$ cat config.mk
export PLATFORM = ihp-sg13g2
export DESIGN_NAME = uart_tx_arbiter
export DESIGN_NICKNAME = d
export VERILOG_FILES = /design/src/rtl/uart_tx_arb_pkg.sv /design/src/rtl/rr_priority.sv /design/src/rtl/uart_tx_arbiter.sv
export SDC_FILE = /design/constraint.sdc
export NUM_CORES = 1
export LEC_CHECK = 0
export ABC_AREA = 1
export BUFFER_PORTS_ARGS = -buffer_cell sg13g2_buf_4
export CORE_MARGIN = 25
export CORE_UTILIZATION = 45
export DETAILED_ROUTE_END_ITERATION = 6
export PLACE_DENSITY = 0.72
export SLEW_MARGIN = 20
export SYNTH_ARGS = -nofsm -noshare
export SYNTH_HDL_FRONTEND = slang
export SYNTH_SLANG_ARGS = --single-unit
export TNS_END_PERCENT = 100
$ cat constraint.sdc
create_clock -name clk -period 3.8 [get_ports clk]
set_input_delay 0.19 -clock clk [delete_from_list [all_inputs] [get_ports clk]]
set_output_delay 0.19 -clock clk [all_outputs]
set_load 0.005 [all_outputs]
$ cat src/rtl/uart_tx_arb_pkg.sv
// Shared types and helpers for the UART transmit arbiter.
// Holds the FSM state encoding and the round-robin selection function.
package uart_tx_arb_pkg;

  typedef enum logic [1:0] {
    IDLE,
    LOAD,
    SEND,
    WAIT_DONE
  } arb_state_t;

  localparam int DEFAULT_DATA_WIDTH = 8;
  localparam int MAX_REQ            = 8;
  localparam int PTR_W              = 3;

  // Walking from the farthest candidate back to the nearest leaves the
  // requester closest after last_ptr as the single winner.
  function automatic logic [MAX_REQ-1:0] rr_next(
    input logic [MAX_REQ-1:0] valid,
    input logic [PTR_W-1:0]   last_ptr,
    input int                 num_req
  );
    logic [MAX_REQ-1:0] gnt;
    int                 idx;
    gnt = '0;
    for (int k = MAX_REQ; k >= 1; k--) begin
      if (k <= num_req) begin
        idx = (int'(last_ptr) + k) % num_req;
        if (valid[idx[PTR_W-1:0]]) begin
          gnt = MAX_REQ'(1) << idx[PTR_W-1:0];
        end
      end
    end
    return gnt;
  endfunction

endpackage

$ cat src/rtl/rr_priority.sv
// Combinational rotate-priority encoder.
// Picks the first valid requester after last_ptr, wrapping modulo NUM_REQ.
module rr_priority
  import uart_tx_arb_pkg::*;
#(
  parameter int NUM_REQ = 4
) (
  input  logic [NUM_REQ-1:0] valid,
  input  logic [PTR_W-1:0]   last_ptr,
  output logic [NUM_REQ-1:0] gnt,
  output logic               any
);

  logic [MAX_REQ-1:0] w_valid8;
  logic [MAX_REQ-1:0] w_gnt8;

  always_comb begin
    w_valid8              = '0;
    w_valid8[NUM_REQ-1:0] = valid;
  end

  assign w_gnt8 = rr_next(w_valid8, last_ptr, NUM_REQ);
  assign gnt    = w_gnt8[NUM_REQ-1:0];
  assign any    = |w_gnt8;

endmodule

$ cat src/rtl/uart_tx_arbiter.sv
// Shares one UART transmitter among NUM_REQ byte-stream requesters,
// round-robin at packet granularity, one byte per send/busy handshake.
module uart_tx_arbiter
  import uart_tx_arb_pkg::*;
#(
  parameter int NUM_REQ    = 4,
  parameter int DATA_WIDTH = DEFAULT_DATA_WIDTH
) (
  input  logic                          clk,
  input  logic                          rst,
  input  logic [NUM_REQ-1:0]            req_valid,
  input  logic [NUM_REQ*DATA_WIDTH-1:0] req_data,
  input  logic [NUM_REQ-1:0]            req_last,
  output logic [NUM_REQ-1:0]            req_ready,
  output logic [NUM_REQ-1:0]            grant,
  output logic                          active,
  output logic                          tx_send,
  output logic [DATA_WIDTH-1:0]         tx_din,
  input  logic                          tx_busy
);

  arb_state_t              r_state;
  logic [NUM_REQ-1:0]      r_grant;
  logic [DATA_WIDTH-1:0]   r_txDin;
  logic                    r_lastQ;
  logic [PTR_W-1:0]        r_lastPtr;

  logic [NUM_REQ-1:0]      w_rrGnt;
  logic                    w_rrAny;
  logic [DATA_WIDTH-1:0]   w_selData;
  logic [PTR_W-1:0]        w_gntIdx;
  logic                    w_selValid;
  logic                    w_selLast;

  rr_priority #(
    .NUM_REQ (NUM_REQ)
  ) u_rrPriority (
    .valid    (req_valid),
    .last_ptr (r_lastPtr),
    .gnt      (w_rrGnt),
    .any      (w_rrAny)
  );

  // One-hot mux of the owner's byte; the owner's index becomes last_ptr
  // once its packet finishes.
  always_comb begin
    w_selData = '0;
    w_gntIdx  = '0;
    for (int i = 0; i < NUM_REQ; i++) begin
      if (r_grant[i]) begin
        w_selData = req_data[i*DATA_WIDTH +: DATA_WIDTH];
        w_gntIdx  = PTR_W'(i);
      end
    end
  end

  assign w_selValid = |(req_valid & r_grant);
  assign w_selLast  = |(req_last & r_grant);

  always_ff @(posedge clk or posedge rst) begin
    if (rst) begin
      r_state   <= IDLE;
      r_grant   <= '0;
      r_txDin   <= '0;
      r_lastQ   <= 1'b0;
      r_lastPtr <= PTR_W'(NUM_REQ - 1);
    end else begin
      case (r_state)
        IDLE: begin
          if (!tx_busy && w_rrAny) begin
            r_grant <= w_rrGnt;
            r_state <= LOAD;
          end
        end
        LOAD: begin
          if (w_selValid) begin
            r_txDin <= w_selData;
            r_lastQ <= w_selLast;
            r_state <= SEND;
          end
        end
        SEND: begin
          if (tx_busy) begin
            r_state <= WAIT_DONE;
          end
        end
        WAIT_DONE: begin
          // The next grant is only ever computed from IDLE, so a finished
          // packet always costs at least one idle cycle.
          if (!tx_busy) begin
            if (r_lastQ) begin
              r_lastPtr <= w_gntIdx;
              r_grant   <= '0;
              r_state   <= IDLE;
            end else begin
              r_state <= LOAD;
            end
          end
        end
        default: r_state <= IDLE;
      endcase
    end
  end

  assign req_ready = (r_state == LOAD) ? r_grant : '0;
  assign grant     = r_grant;
  assign active    = |r_grant;
  assign tx_send   = (r_state == SEND);
  assign tx_din    = r_txDin;

endmodule

### Word-level counts from Yosys, hierarchy flattened

Index checks and enable logic that the tools add are counted.

| storage, ports and cells | value |
|---|---|
| bits in registers | 17 |
| logic and storage cells | 78 |

| operators by class | value |
|---|---|
| $add $sub $neg | 4 |
| bitwise operators | 7 |
| shift operators | 4 |
| equal/unequal tests | 8 |
| muxes and demuxes | 30 |
| magnitude comparators | 4 |
| reduce and logical (&&, ||, !) cells | 16 |

Operator list:

| kind | count |
|---|---|
| 2-to-1 mux 8 bit | 8 |
| left shift 1 x 3 -> 8 bit, first input constant | 4 |
| less-than comparator 3 x 4 -> 1 bit, second input constant | 4 |
| 2-to-1 mux 4 bit | 4 |
| binary-select mux 1 bit (select 3 bit) | 4 |
| 2-to-1 mux 2 bit | 6 |
| OR reduction 4 bit | 3 |
| bitwise AND 4 bit | 2 |
| != test 2 bit, second input constant | 4 |
| case mux 2 bit (4 select lines) | 1 |
| case mux 4 bit (2 select lines) | 1 |
| AND reduction 4 bit | 2 |
| OR reduction 2 bit | 4 |
| OR reduction 8 bit | 1 |
| 2-to-1 mux 1 bit | 6 |
| adder 2 x 1 -> 2 bit, second input constant | 2 |
| adder 2 bit, second input constant | 2 |
| bitwise AND 1 bit, first input constant | 4 |
| equality test 2 bit, second input constant | 2 |
| AND reduction 3 bit | 1 |
| equality test 2 x 1 -> 1 bit, second input constant | 1 |
| logical NOT 2 bit | 1 |
| != test 2 x 1 -> 1 bit, second input constant | 1 |
| AND reduction 2 bit | 1 |
| other kinds (4) | 4 |

### Longest topological paths before layout

Gate-level depths: netlist of the first run.

| logic depth | value |
|---|---|
| word-level depth | 13 |
| mapped depth | 16 |

### By module

Synthesis of the first run repeated with hierarchy kept, for this count alone.

| second synthesis, totals | value |
|---|---|
| cell total of the unflattened synthesis | 230 |
| area, all modules | 2,614.3 µm² |

By module, submodules not included:

| module | area each (µm²) | cells each | times used | sequential area each (µm²) |
|---|---|---|---|---|
| uart_tx_arbiter | 2,088.1 | 172 | 1 | 832.8 |
| rr_priority | 526.2 | 58 | 1 | 0.0 |

### Worst setup path before layout of the first run

No wires, ideal clock.

| path | value |
|---|---|
| path type | register to register |
| start point | register r_lastPtr[0] |
| end point | register r_grant[0] (netlist: grant[0]) |
| setup slack | 2.558 ns |
| library setup time | 0.120 ns |
| arrival time | 1.122 ns |
| buffers on the path | 2 |
| stages on the path, launching flop included | 16 |
| path through | dfrbpq_1 buf_16 inv_8 nand3_1 nand2_1 nor3_1 nand2_1 nand2_1 nand2_1 nand2_1 nor2b_1 nand3_1 buf_4 nand3_1 nand2_1 nand2_1 |

| on the way | value |
|---|---|
| cells in the longest elaborated chain, start to end | 13 |
| elaborated cells between the ends (all ways) | 34 |
| classes of those cells | add/sub (4); eq/ne (1); shift (4); mux (14); bitwise (4); reduce/logical (7) |

RTL lines:

| item | RTL line | text |
|---|---|---|
| start: declaration | uart_tx_arbiter.sv:26 | `logic [PTR_W-1:0] r_lastPtr;` |
| start signal: assignment | uart_tx_arbiter.sv:66 | `r_lastPtr <= PTR_W'(NUM_REQ - 1);` |
| start signal: assignment | uart_tx_arbiter.sv:92 | `r_lastPtr <= w_gntIdx;` |
| adder 2 x 1 -> 2 bit | uart_tx_arb_pkg.sv:28 | `idx = (int'(last_ptr) + k) % num_req;` |
| OR reduction 2 bit (no line) | -- |  |
| bitwise AND 1 bit (no line) | -- |  |
| binary-select mux 1 bit (select 3 bit) | uart_tx_arb_pkg.sv:29 | `if (valid[idx[PTR_W-1:0]]) begin` |
| 2-to-1 mux 1 bit (not written as such) | uart_tx_arb_pkg.sv:29 |  |
| 2-to-1 mux 8 bit (3 in series) | uart_tx_arb_pkg.sv:29 |  |
| 2-to-1 mux 8 bit (*) | uart_tx_arb_pkg.sv:29 |  |
| OR reduction 8 bit | rr_priority.sv:24 | `assign any = \|w_gnt8;` |
| logical AND 1 bit | uart_tx_arbiter.sv:70 | `if (!tx_busy && w_rrAny) begin` |
| != test 2 bit (no line) | -- |  |
| AND reduction 4 bit (no line) | -- |  |
| end signal: assignment | uart_tx_arbiter.sv:71 | `r_grant <= w_rrGnt;` |
| end: declaration | uart_tx_arbiter.sv:23 | `logic [NUM_REQ-1:0] r_grant;` |

Every way passes the cells marked *; elsewhere a longest branch is shown, timed or not. The select of a mux whose other input is x is not followed.
A chain may end at the register's enable or synchronous reset.

### Worst setup path in the final report of the first run

Same ends and word-level chain as after synthesis.

==> results.json, run 1 <==
{
  "synthCells": 189,
  "rows": 19,
  "gp_congestion": 0.538,
  "cpMaxStageDelayCell": "dfrbpq_1",
  "cp_top_family": "simple AND/OR/NAND/NOR gates",
  "power_density_nw_per_um2": 297,
  "gr-total-overflow": 0,
  "dieWidth_um": 124,
  "num_antenna_cells": 0,
  "first_pass_iters": 4,
  "syn_area_per_cell_um2": 12.9,
  "seq_area_frac_synth_pct": 34.2,
  "setup_violations": 0,
  "rsz0062_at_grt": "no",
  "clock_path_buffers": 2,
  "tightest_slew_ps": 365,
  "outcome": "finished clean",
  "track_usage_pct": 5.89,
  "cts_tree": "built",
  "viasPerCell": 5.87,
  "maxSlewHeadroom_pct": 85.5,
  "post-cts-setup-buffer-count": 0,
  "cts_buffers": 5,
  "drive_above_1_share_pct": 27.3,
  "critPathMaxStageDelay_ps": 270,
  "cap_violations": 0,
  "core_area_um2": 5240,
  "io-pin-count": 61,
  "io_buffers": 60,
  "drt-metal2-wl_mm": 3.94,
  "grt_pass1_wl_mm": 10.0,
  "tns_ps": 0,
  "grt_max_degree": 9,
  "cp_max_fo": 8,
  "die_area_um2": 15300,
  "metal4_length_um": 213,
  "syn_nets": 232,
  "skew_ps": 5.64,
  "crit_path_end_kind": "flop",
  "cts_resized": 0,
  "crit_required_ps": 3870,
  "final_antenna_net_count": 0,
  "fin_nets": 302,
  "top_layer": "Metal4",
  "fmax_mhz": 573,
  "ys_ff_latch": 17,
  "path_common_cell": "nand2_1",
  "clkTransAtPathRegs_ps": 40,
  "dpl.hpwl_mm": 5.70,
  "routedWlPerCell_um": 25.5,
  "crit_path_cell_trace": "buf_1, nand2_2, nor2b_1, nor2_1, nand2_1, nand2_1, nand2_1, nand2_1, nand2_1, nand2_1, nor2_1, nand3_1, nand3_1, nand2_1, nand2_1",
  "crit_buf_inv": 1,
  "worstPathArrival_ps": 1810,
  "tap_cells": 0,
  "p_leak_nw": 146,
  "drt_iter0_markers": 64,
  "routed_wl_mm": 6.62,
  "holdWs_ps": 259,
  "period_share_pct": 45.9,
  "synth.distinct_cells": 22,
  "cp-start-kind": "flop",
  "yosysTopAreaCellShare_pct": 34.2,
  "path_class": "flop to flop",
  "min_period_ps": 1740,
  "yosys-top-cells-area": "dfrbpq_1 34%, nand2_1 17%, a21oi_1 5.6%, a221oi_1 5.4%, mux2_1 5.2%",
  "antenna_found_initial": 0,
  "hold_viol_final": 0,
  "final_cells": 260,
  "r2r_cells": 15,
  "dr_total_vias": 1525,
  "wl_metal3_mm": 2.46,
  "clk_latency_ps": 190,
  "cp.depth": 15,
  "grt_pass1_vias": 1515,
  "placedCellCount": 252,
  "yosysWarnings": 1,
  "synth_area_leader_cell": "dfrbpq_1",
  "htree_levels": 2,
  "ir_drop_uv": 3490,
  "finalMaxSlewViolations": 0,
  "drv_fanout": 0,
  "cts_root_buf": "buf_4",
  "clock-sinks": 17,
  "synth_area_um2": 2430,
  "holdBufCountCts": 0,
  "holdCritPathClass": "input port to asynchronous set/reset pin",
  "route.detailed.drc": 0,
  "syn_to_final_growth_pct": 36.9,
  "start_util_pct": 46.5,
  "fp.dieH_um": 124,
  "synth-main-ff-cell": "dfrbpq_1"
}
==> cell usage in the layout (no fill, tap or decap), drive strengths merged <==
cell type / n
a21oi: 15
a221oi: 9
a22oi: 1
and2: 1
buf: 75
dfrbpq: 17
inv: 18
mux2: 7
nand2: 58
nand3: 12
nand4: 7
nor2: 19
nor2b: 2
nor3: 5
o21ai: 13
xnor2: 1
==> layout make-up <==
class,instances,area (um2)
Clock buffer,5,72.6
Clock inverter,3,16.3
Fill cell,272,1910
Inverter,15,99.8
Multi-Input combinational cell,150,1370
Sequential cell,17,833
Timing Repair Buffer,70,943
==> registers in the layout, indices dropped and copies added (netlist names) <==
register	count
r_state	2
tx_din	8
grant	4
r_lastQ	1
r_lastPtr	2
==> path summary, 6_finish.rpt <==
kind                                           from                        to  slack, ps
max                        r_lastPtr[0]$_DFFE_PP1P_      grant[0]$_DFFE_PP0P_       2060
min                                             rst     tx_din[1]$_DFFE_PP0P_        260
max reg2reg                r_lastPtr[0]$_DFFE_PP1P_      grant[0]$_DFFE_PP0P_       2060
min reg2reg                   tx_din[7]$_DFFE_PP0P_     tx_din[7]$_DFFE_PP0P_        320
max in group asynchronous                       rst     tx_din[2]$_DFFE_PP0P_       2980
min in group clk                            tx_busy  r_lastPtr[1]$_DFFE_PP1P_        270
==> power breakdown <==
| group | internal [mW] | switching [mW] |
|---|---|---|
| Combinational | 0.226 | 0.277 |
| Sequential | 0.352 | 0.0421 |
| Clock | 0.0507 | 0.0440 |
| Total | 0.628 | 0.363 |
==> cells by family (layout without fill, tap and decap cells) <==
family	count (synthesis)	in the layout	synth area share [%]
simple gates	104	104	34.1
compound gates	38	38	16.2
buf+inv	22	93	9.61
flops	17	17	34.2
mux	7	7	5.22
xor+xnor	1	1	0.596
==> Yosys cell counts, types with 4 or more instances <==
| library cell | instances |
|---|---|
| nand4_1 | 7 |
| nand2_1 | 56 |
| nor2_1 | 17 |
| buf_1 | 4 |
| o21ai_1 | 13 |
| a221oi_1 | 9 |
| a21oi_1 | 15 |
| inv_1 | 13 |
| nor3_1 | 5 |
| mux2_1 | 7 |
| nand3_1 | 12 |
| dfrbpq_1 | 17 |
==> routing by layer <==
layer	GRT usage (%)	vias to the layer above
Metal5	0	-
Metal3	8.10	52
Metal2	16.5	671
Metal4	0	0
Metal1	-	802
==> metrics by stage <==
step                cell area, um2  utilization [%]  power (mW)  setup WS (ps)
floorplan                     2430                -       0.749           2560
global placement              3240             61.9       0.883           2220
detailed placement            3240             61.9       0.897           2120
CTS                           3330             63.6       0.994           2090
global route                  3330             63.6        1.07           1890
finish                        3330             63.6       0.992           2060
Power figures use the tool's default switching activity.
==> run 2, diff against run 1 <==
==> constraint.sdc (replaced) <==
create_clock -name clk -period 1.7 [get_ports clk]
set_input_delay 0.085 -clock clk [delete_from_list [all_inputs] [get_ports clk]]
set_output_delay 0.085 -clock clk [all_outputs]
set_load 0.005 [all_outputs]
==> results.json, run 2 (synthesized netlist as in run 1, its figures left out) <==
{
  "skew_ps": 5.33,
  "grt_max_degree": 9,
  "outcome": "finished clean",
  "fin_nets": 305,
  "power_density_nw_per_um2": 666,
  "finalMaxSlewViolations": 0,
  "cp-start-kind": "flop",
  "gr-total-overflow": 0,
  "track_usage_pct": 6.02,
  "r2r_cells": 14,
  "multi_input_area_um2": 1370,
  "tns_ps": 0,
  "tap_cells": 0,
  "clock_path_buffers": 2,
  "start_util_pct": 46.5,
  "hold_viol_final": 0,
  "fp.dieH_um": 124,
  "power.switching_mw": 0.820,
  "metal4_length_um": 213,
  "route.detailed.drc": 0,
  "drt-metal2-wl_mm": 3.87,
  "io-pin-count": 61,
  "routed_wl_mm": 6.71,
  "rrSetupSlack_ps": 180,
  "cpMaxStageDelayCell": "dfrbpq_1",
  "min_from": "req_data[31]",
  "drt_iter0_markers": 113,
  "crit_required_ps": 1770,
  "tightest_slew_ps": 340,
  "die_area_um2": 15300,
  "drive_above_1_share_pct": 27.4,
  "p_leak_nw": 141,
  "wl_metal3_mm": 2.62,
  "worstPathArrival_ps": 1580,
  "dpl.hpwl_mm": 5.71,
  "fillers": 288,
  "sw_frac_of_total_pct": 36.7,
  "cp-startpoint": "r_lastPtr[1]$_DFFE_PP1P_",
  "min_period_ps": 1520,
  "fin_area_um2": 3360,
  "fmax_mhz": 659,
  "gp_congestion": 0.544,
  "crit_path_end_kind": "flop",
  "core_area_um2": 5240,
  "rows": 19,
  "grt_pass1_wl_mm": 10.3,
  "cts_resized": 0,
  "cts_buffers": 5,
  "final_common_cell": "buf_4",
  "cp_max_fo": 8,
  "viasPerCell": 5.96,
  "syn_to_final_growth_pct": 37.9,
  "period_share_pct": 89.2,
  "antenna_found_initial": 0,
  "cts_tree": "built",
  "seqCellArea_um2": 833,
  "maxSlewHeadroom_pct": 86.4,
  "setup_violations": 0,
  "dr_total_vias": 1568,
  "io_buffers": 60,
  "r2r_end": "grant[3]$_DFFE_PP0P_",
  "place_ws_ps": 151,
  "final_util_pct": 64.1,
  "min_delay_path_depth": 3,
  "holdPathEnd": "tx_din[7]$_DFFE_PP0P_",
  "htree_levels": 2,
  "internal_power_mw": 1.41,
  "final_antenna_net_count": 0,
  "clkTransAtPathRegs_ps": 40,
  "routedWlPerCell_um": 25.5,
  "critPathMaxStageDelay_ps": 270,
  "p_clk_share_pct": 9.6,
  "holdBufCountCts": 0,
  "rsz0062_at_grt": "no",
  "dieWidth_um": 124,
  "power_mw": 2.23,
  "first_pass_iters": 4,
  "ir_drop_uv": 13900,
  "post-route-worst-setup-slack_ps": 183,
  "largest_reg_flops": 8,
  "p_comb_share_pct": 51.4,
  "final_cell_mix": "65 x buf_4, 56 x nand2_1, 17 x nor2_1, 17 x dfrbpq_1, 16 x inv_1",
  "p_seq_share_pct": 39.1,
  "cap_violations": 0,
  "clock-sinks": 17,
  "place_area_um2": 3250,
  "drv_fanout": 0,
  "num_antenna_cells": 0,
  "cts_root_buf": "buf_4",
  "grt_pass1_vias": 1555,
  "path_common_cell": "nand2_1",
  "clk_latency_ps": 190,
  "holdCritPathClass": "input port to flop",
  "path_class": "flop to flop",
  "crit_path_cell_trace": "buf_1, inv_4, nand3_1, nand2_1, nor3_1, nand2_1, nand2_1, nand2_1, nand2_1, nor2_1, nand3_1, buf_1, nand4_1, nand2_1",
  "reg2reg_from": "r_lastPtr[1]$_DFFE_PP1P_"
}
-- run 2: cell type report --
class	count	share of cell area, %
Sequential cell	17	24.8
Clock buffer	5	2.16
Multi-Input combinational cell	150	40.8
Inverter	15	2.97
Timing Repair Buffer	73	28.8
Clock inverter	3	0.486
-- run 2: how the worst max path moves through the flow --
stage | slack, ps | cells past startpoint | to
after floorplan | 460 | 15 | grant[0]$_DFFE_PP0P_
after global placement | 220 | 14 | grant[1]$_DFFE_PP0P_
after detailed placement | 150 | 15 | grant[0]$_DFFE_PP0P_
after CTS | 130 | 15 | grant[3]$_DFFE_PP0P_
after global routing | 10 | 14 | grant[3]$_DFFE_PP0P_
final | 180 | 14 | grant[3]$_DFFE_PP0P_
-- run 2: worst max-delay path, delay by kind of cell (launching register included) --
| family | cells | cell delay, ps |
|---|---|---|
| buffers and inverters | 3 | 310 |
| flip-flops | 1 | 270 |
| AND/OR/NAND/NOR | 11 | 830 |
-- run 2: metrics by stage --
| step | hold slack (ps) | cells |
|---|---|---|
| CTS | 164 | 261 |
| global placement | 300 | 253 |
| detailed placement | 308 | 253 |
| floorplan | 240 | 189 |
| finish | 167 | 263 |
| global route | 175 | 263 |
-- run 2: power groups by stage --
stage | combinational (mW) | clock [mW] | sequential [mW]
after detailed placement | 1.13 | 0 | 0.882
after CTS | 1.14 | 0.220 | 0.874
after global routing | 1.29 | 0.239 | 0.890
final | 1.15 | 0.214 | 0.873
after floorplan | 0.811 | 0 | 0.863
after global placement | 1.10 | 0 | 0.877
-- run 2: metal layers --
layer	track usage [%]	share of wire, %
Metal2	16.3	58
Metal5	0	0
Metal4	0.357	3.2
Metal3	8.38	39
-- run 2: what timing repair did --
item	CTS	global route
hold endpoints to repair	0	0
setup buffers	0	2
setup endpoints to repair	0	4
==> run 3, diff against run 2 <==
--- a/config.mk
+++ b/config.mk
@@ -10,7 +10,8 @@
 export CORE_MARGIN = 25
 export CORE_UTILIZATION = 45
 export DETAILED_ROUTE_END_ITERATION = 6
-export PLACE_DENSITY = 0.72
+export MAX_ROUTING_LAYER = Metal4
+export PLACE_DENSITY = 0.85
 export SLEW_MARGIN = 20
 export SYNTH_ARGS = -nofsm -noshare
 export SYNTH_HDL_FRONTEND = slang
==> results.json, run 3 (synthesized netlist as in run 1, its figures left out) <==
{
  "grt_max_degree": 9,
  "viasPerCell": 5.95,
  "outcome": "finished clean",
  "final_common_cell": "buf_4",
  "cts_root_buf": "buf_4",
  "io_buffers": 60,
  "syn_to_final_growth_pct": 37.6,
  "maxSlewHeadroom_pct": 86.1,
  "largest_reg_flops": 8,
  "drv_fanout": 0,
  "min_period_ps": 1470,
  "fmax_mhz": 678,
  "fillers": 287,
  "path_class": "flop to flop",
  "finalMaxSlewViolations": 0,
  "tap_cells": 0,
  "crit_path_cell_trace": "buf_1, nor3_1, nor2_1, nand2_1, nand2_1, nand2_1, nand2_1, nand2_1, nand2_1, nor2_1, nand3_1, buf_1, nand4_1, nand2_1",
  "power_density_nw_per_um2": 668,
  "gr-total-overflow": 0,
  "num_antenna_cells": 0,
  "holdBufCountCts": 0,
  "htree_levels": 2,
  "skew_ps": 4.78,
  "clock-sinks": 17,
  "io-pin-count": 61,
  "cp_top_family": "simple AND/OR/NAND/NOR gates",
  "final_cell_mix": "65 x buf_4, 56 x nand2_1, 17 x nor2_1, 16 x inv_1",
  "grt_pass1_wl_mm": 10.4,
  "period_share_pct": 86.7,
  "grt_pass1_vias": 1531,
  "final_antenna_net_count": 0,
  "drive_above_1_share_pct": 27.9,
  "power_mw": 2.24,
  "start_util_pct": 46.5,
  "die_area_um2": 15300,
  "clock_path_buffers": 2,
  "rows": 19,
  "rsz0062_at_grt": "no",
  "fin_nets": 304,
  "cp_max_fo": 7,
  "track_usage_pct": 8.34,
  "drt_iter0_markers": 90,
  "drt-metal2-wl_mm": 3.95,
  "ir_drop_uv": 5500,
  "crit_path_end_kind": "flop",
  "setup_violations": 0,
  "routed_wl_mm": 6.66,
  "tns_ps": 0,
  "fp.dieH_um": 124,
  "antenna_found_initial": 0,
  "wl_metal3_mm": 2.47,
  "worstPathArrival_ps": 1550,
  "gp_congestion": 0.611,
  "routedWlPerCell_um": 25.4,
  "crit_required_ps": 1770,
  "clk_latency_ps": 190,
  "path_common_cell": "nand2_1",
  "crit_buf_inv": 2,
  "cp-start-kind": "flop",
  "p_leak_nw": 140,
  "tightest_slew_ps": 348,
  "dr_total_vias": 1559,
  "cap_violations": 0,
  "cts_tree": "built",
  "holdCritPathClass": "input port to flop",
  "multi_input_area_um2": 1370,
  "critPathMaxStageDelay_ps": 230,
  "metal4_length_um": 230,
  "dieWidth_um": 124,
  "seqCellArea_um2": 836,
  "hold_viol_final": 0,
  "cpMaxStageDelayCell": "dfrbpq_2",
  "core_area_um2": 5240,
  "clkTransAtPathRegs_ps": 40,
  "first_pass_iters": 4,
  "route.detailed.drc": 0,
  "dpl.hpwl_mm": 5.69,
  "cts_buffers": 5,
  "holdWs_ps": 166
}
## run 3: what timing repair did
| action | CTS | global route |
|---|---|---|
| setup endpoints to repair | 0 | 5 |
| setup buffers | 0 | 1 |
| gates resized for setup | 0 | 2 |
## run 3: tightest hold or removal path: cells and delay by family
kind,cells,cell delay (ps)
compound gates,2,140
buf+inv,1,60
## run 3: layout make-up
type / instances / area share (%)
Clock buffer: 5 / 2.17
Timing Repair Buffer: 72 / 28.6
Multi-Input combinational cell: 150 / 40.8
Clock inverter: 3 / 0.487
Sequential cell: 17 / 25.0
Inverter: 15 / 2.98
## run 3: worst paths after layout
| path | from | end | slack (ps) | depth (start not counted) |
|---|---|---|---|---|
| setup / recovery | r_lastPtr[1]$_DFFE_PP1P_ | grant[1]$_DFFE_PP0P_ | 230 | 14 |
| hold / removal | req_data[31] | tx_din[7]$_DFFE_PP0P_ | 170 | 3 |
| setup reg to reg | r_lastPtr[1]$_DFFE_PP1P_ | grant[1]$_DFFE_PP0P_ | 230 | 14 |
| hold reg to reg | tx_din[7]$_DFFE_PP0P_ | tx_din[7]$_DFFE_PP0P_ | 310 | 2 |
| max in group asynchronous | rst | tx_din[7]$_DFFE_PP0P_ | 1190 | 3 |
| min in group asynchronous | rst | r_state[0]$_DFFE_PP0P_ | 240 | 2 |
## run 3: report_power, final
part / internal, mW / switching [mW] / total, mW
combinational: 0.513 / 0.605 / 1.12
sequential: 0.791 / 0.120 / 0.911
clock: 0.113 / 0.0965 / 0.210
## run 3: per-layer routing
| layer | GRT usage, % | vias to the layer above | part of all wire (%) |
|---|---|---|---|
| Metal5 | - | - | 0 |
| Metal4 | 0 | 0 | 3.5 |
| Metal3 | 8.10 | 44 | 37 |
| Metal2 | 17.0 | 707 | 59 |
| Metal1 | - | 808 | - |
## run 3: through the flow
stage | util, % | worst slack (ps) | std cells | instance area, um2
after floorplan | - | 458 | 189 | 2430
after global placement | 62.0 | 244 | 253 | 3250
after detailed placement | 62.0 | 175 | 253 | 3250
after CTS | 63.7 | 163 | 261 | 3340
after global routing | 64.0 | 26.0 | 262 | 3350
final | 64.0 | 226 | 262 | 3350
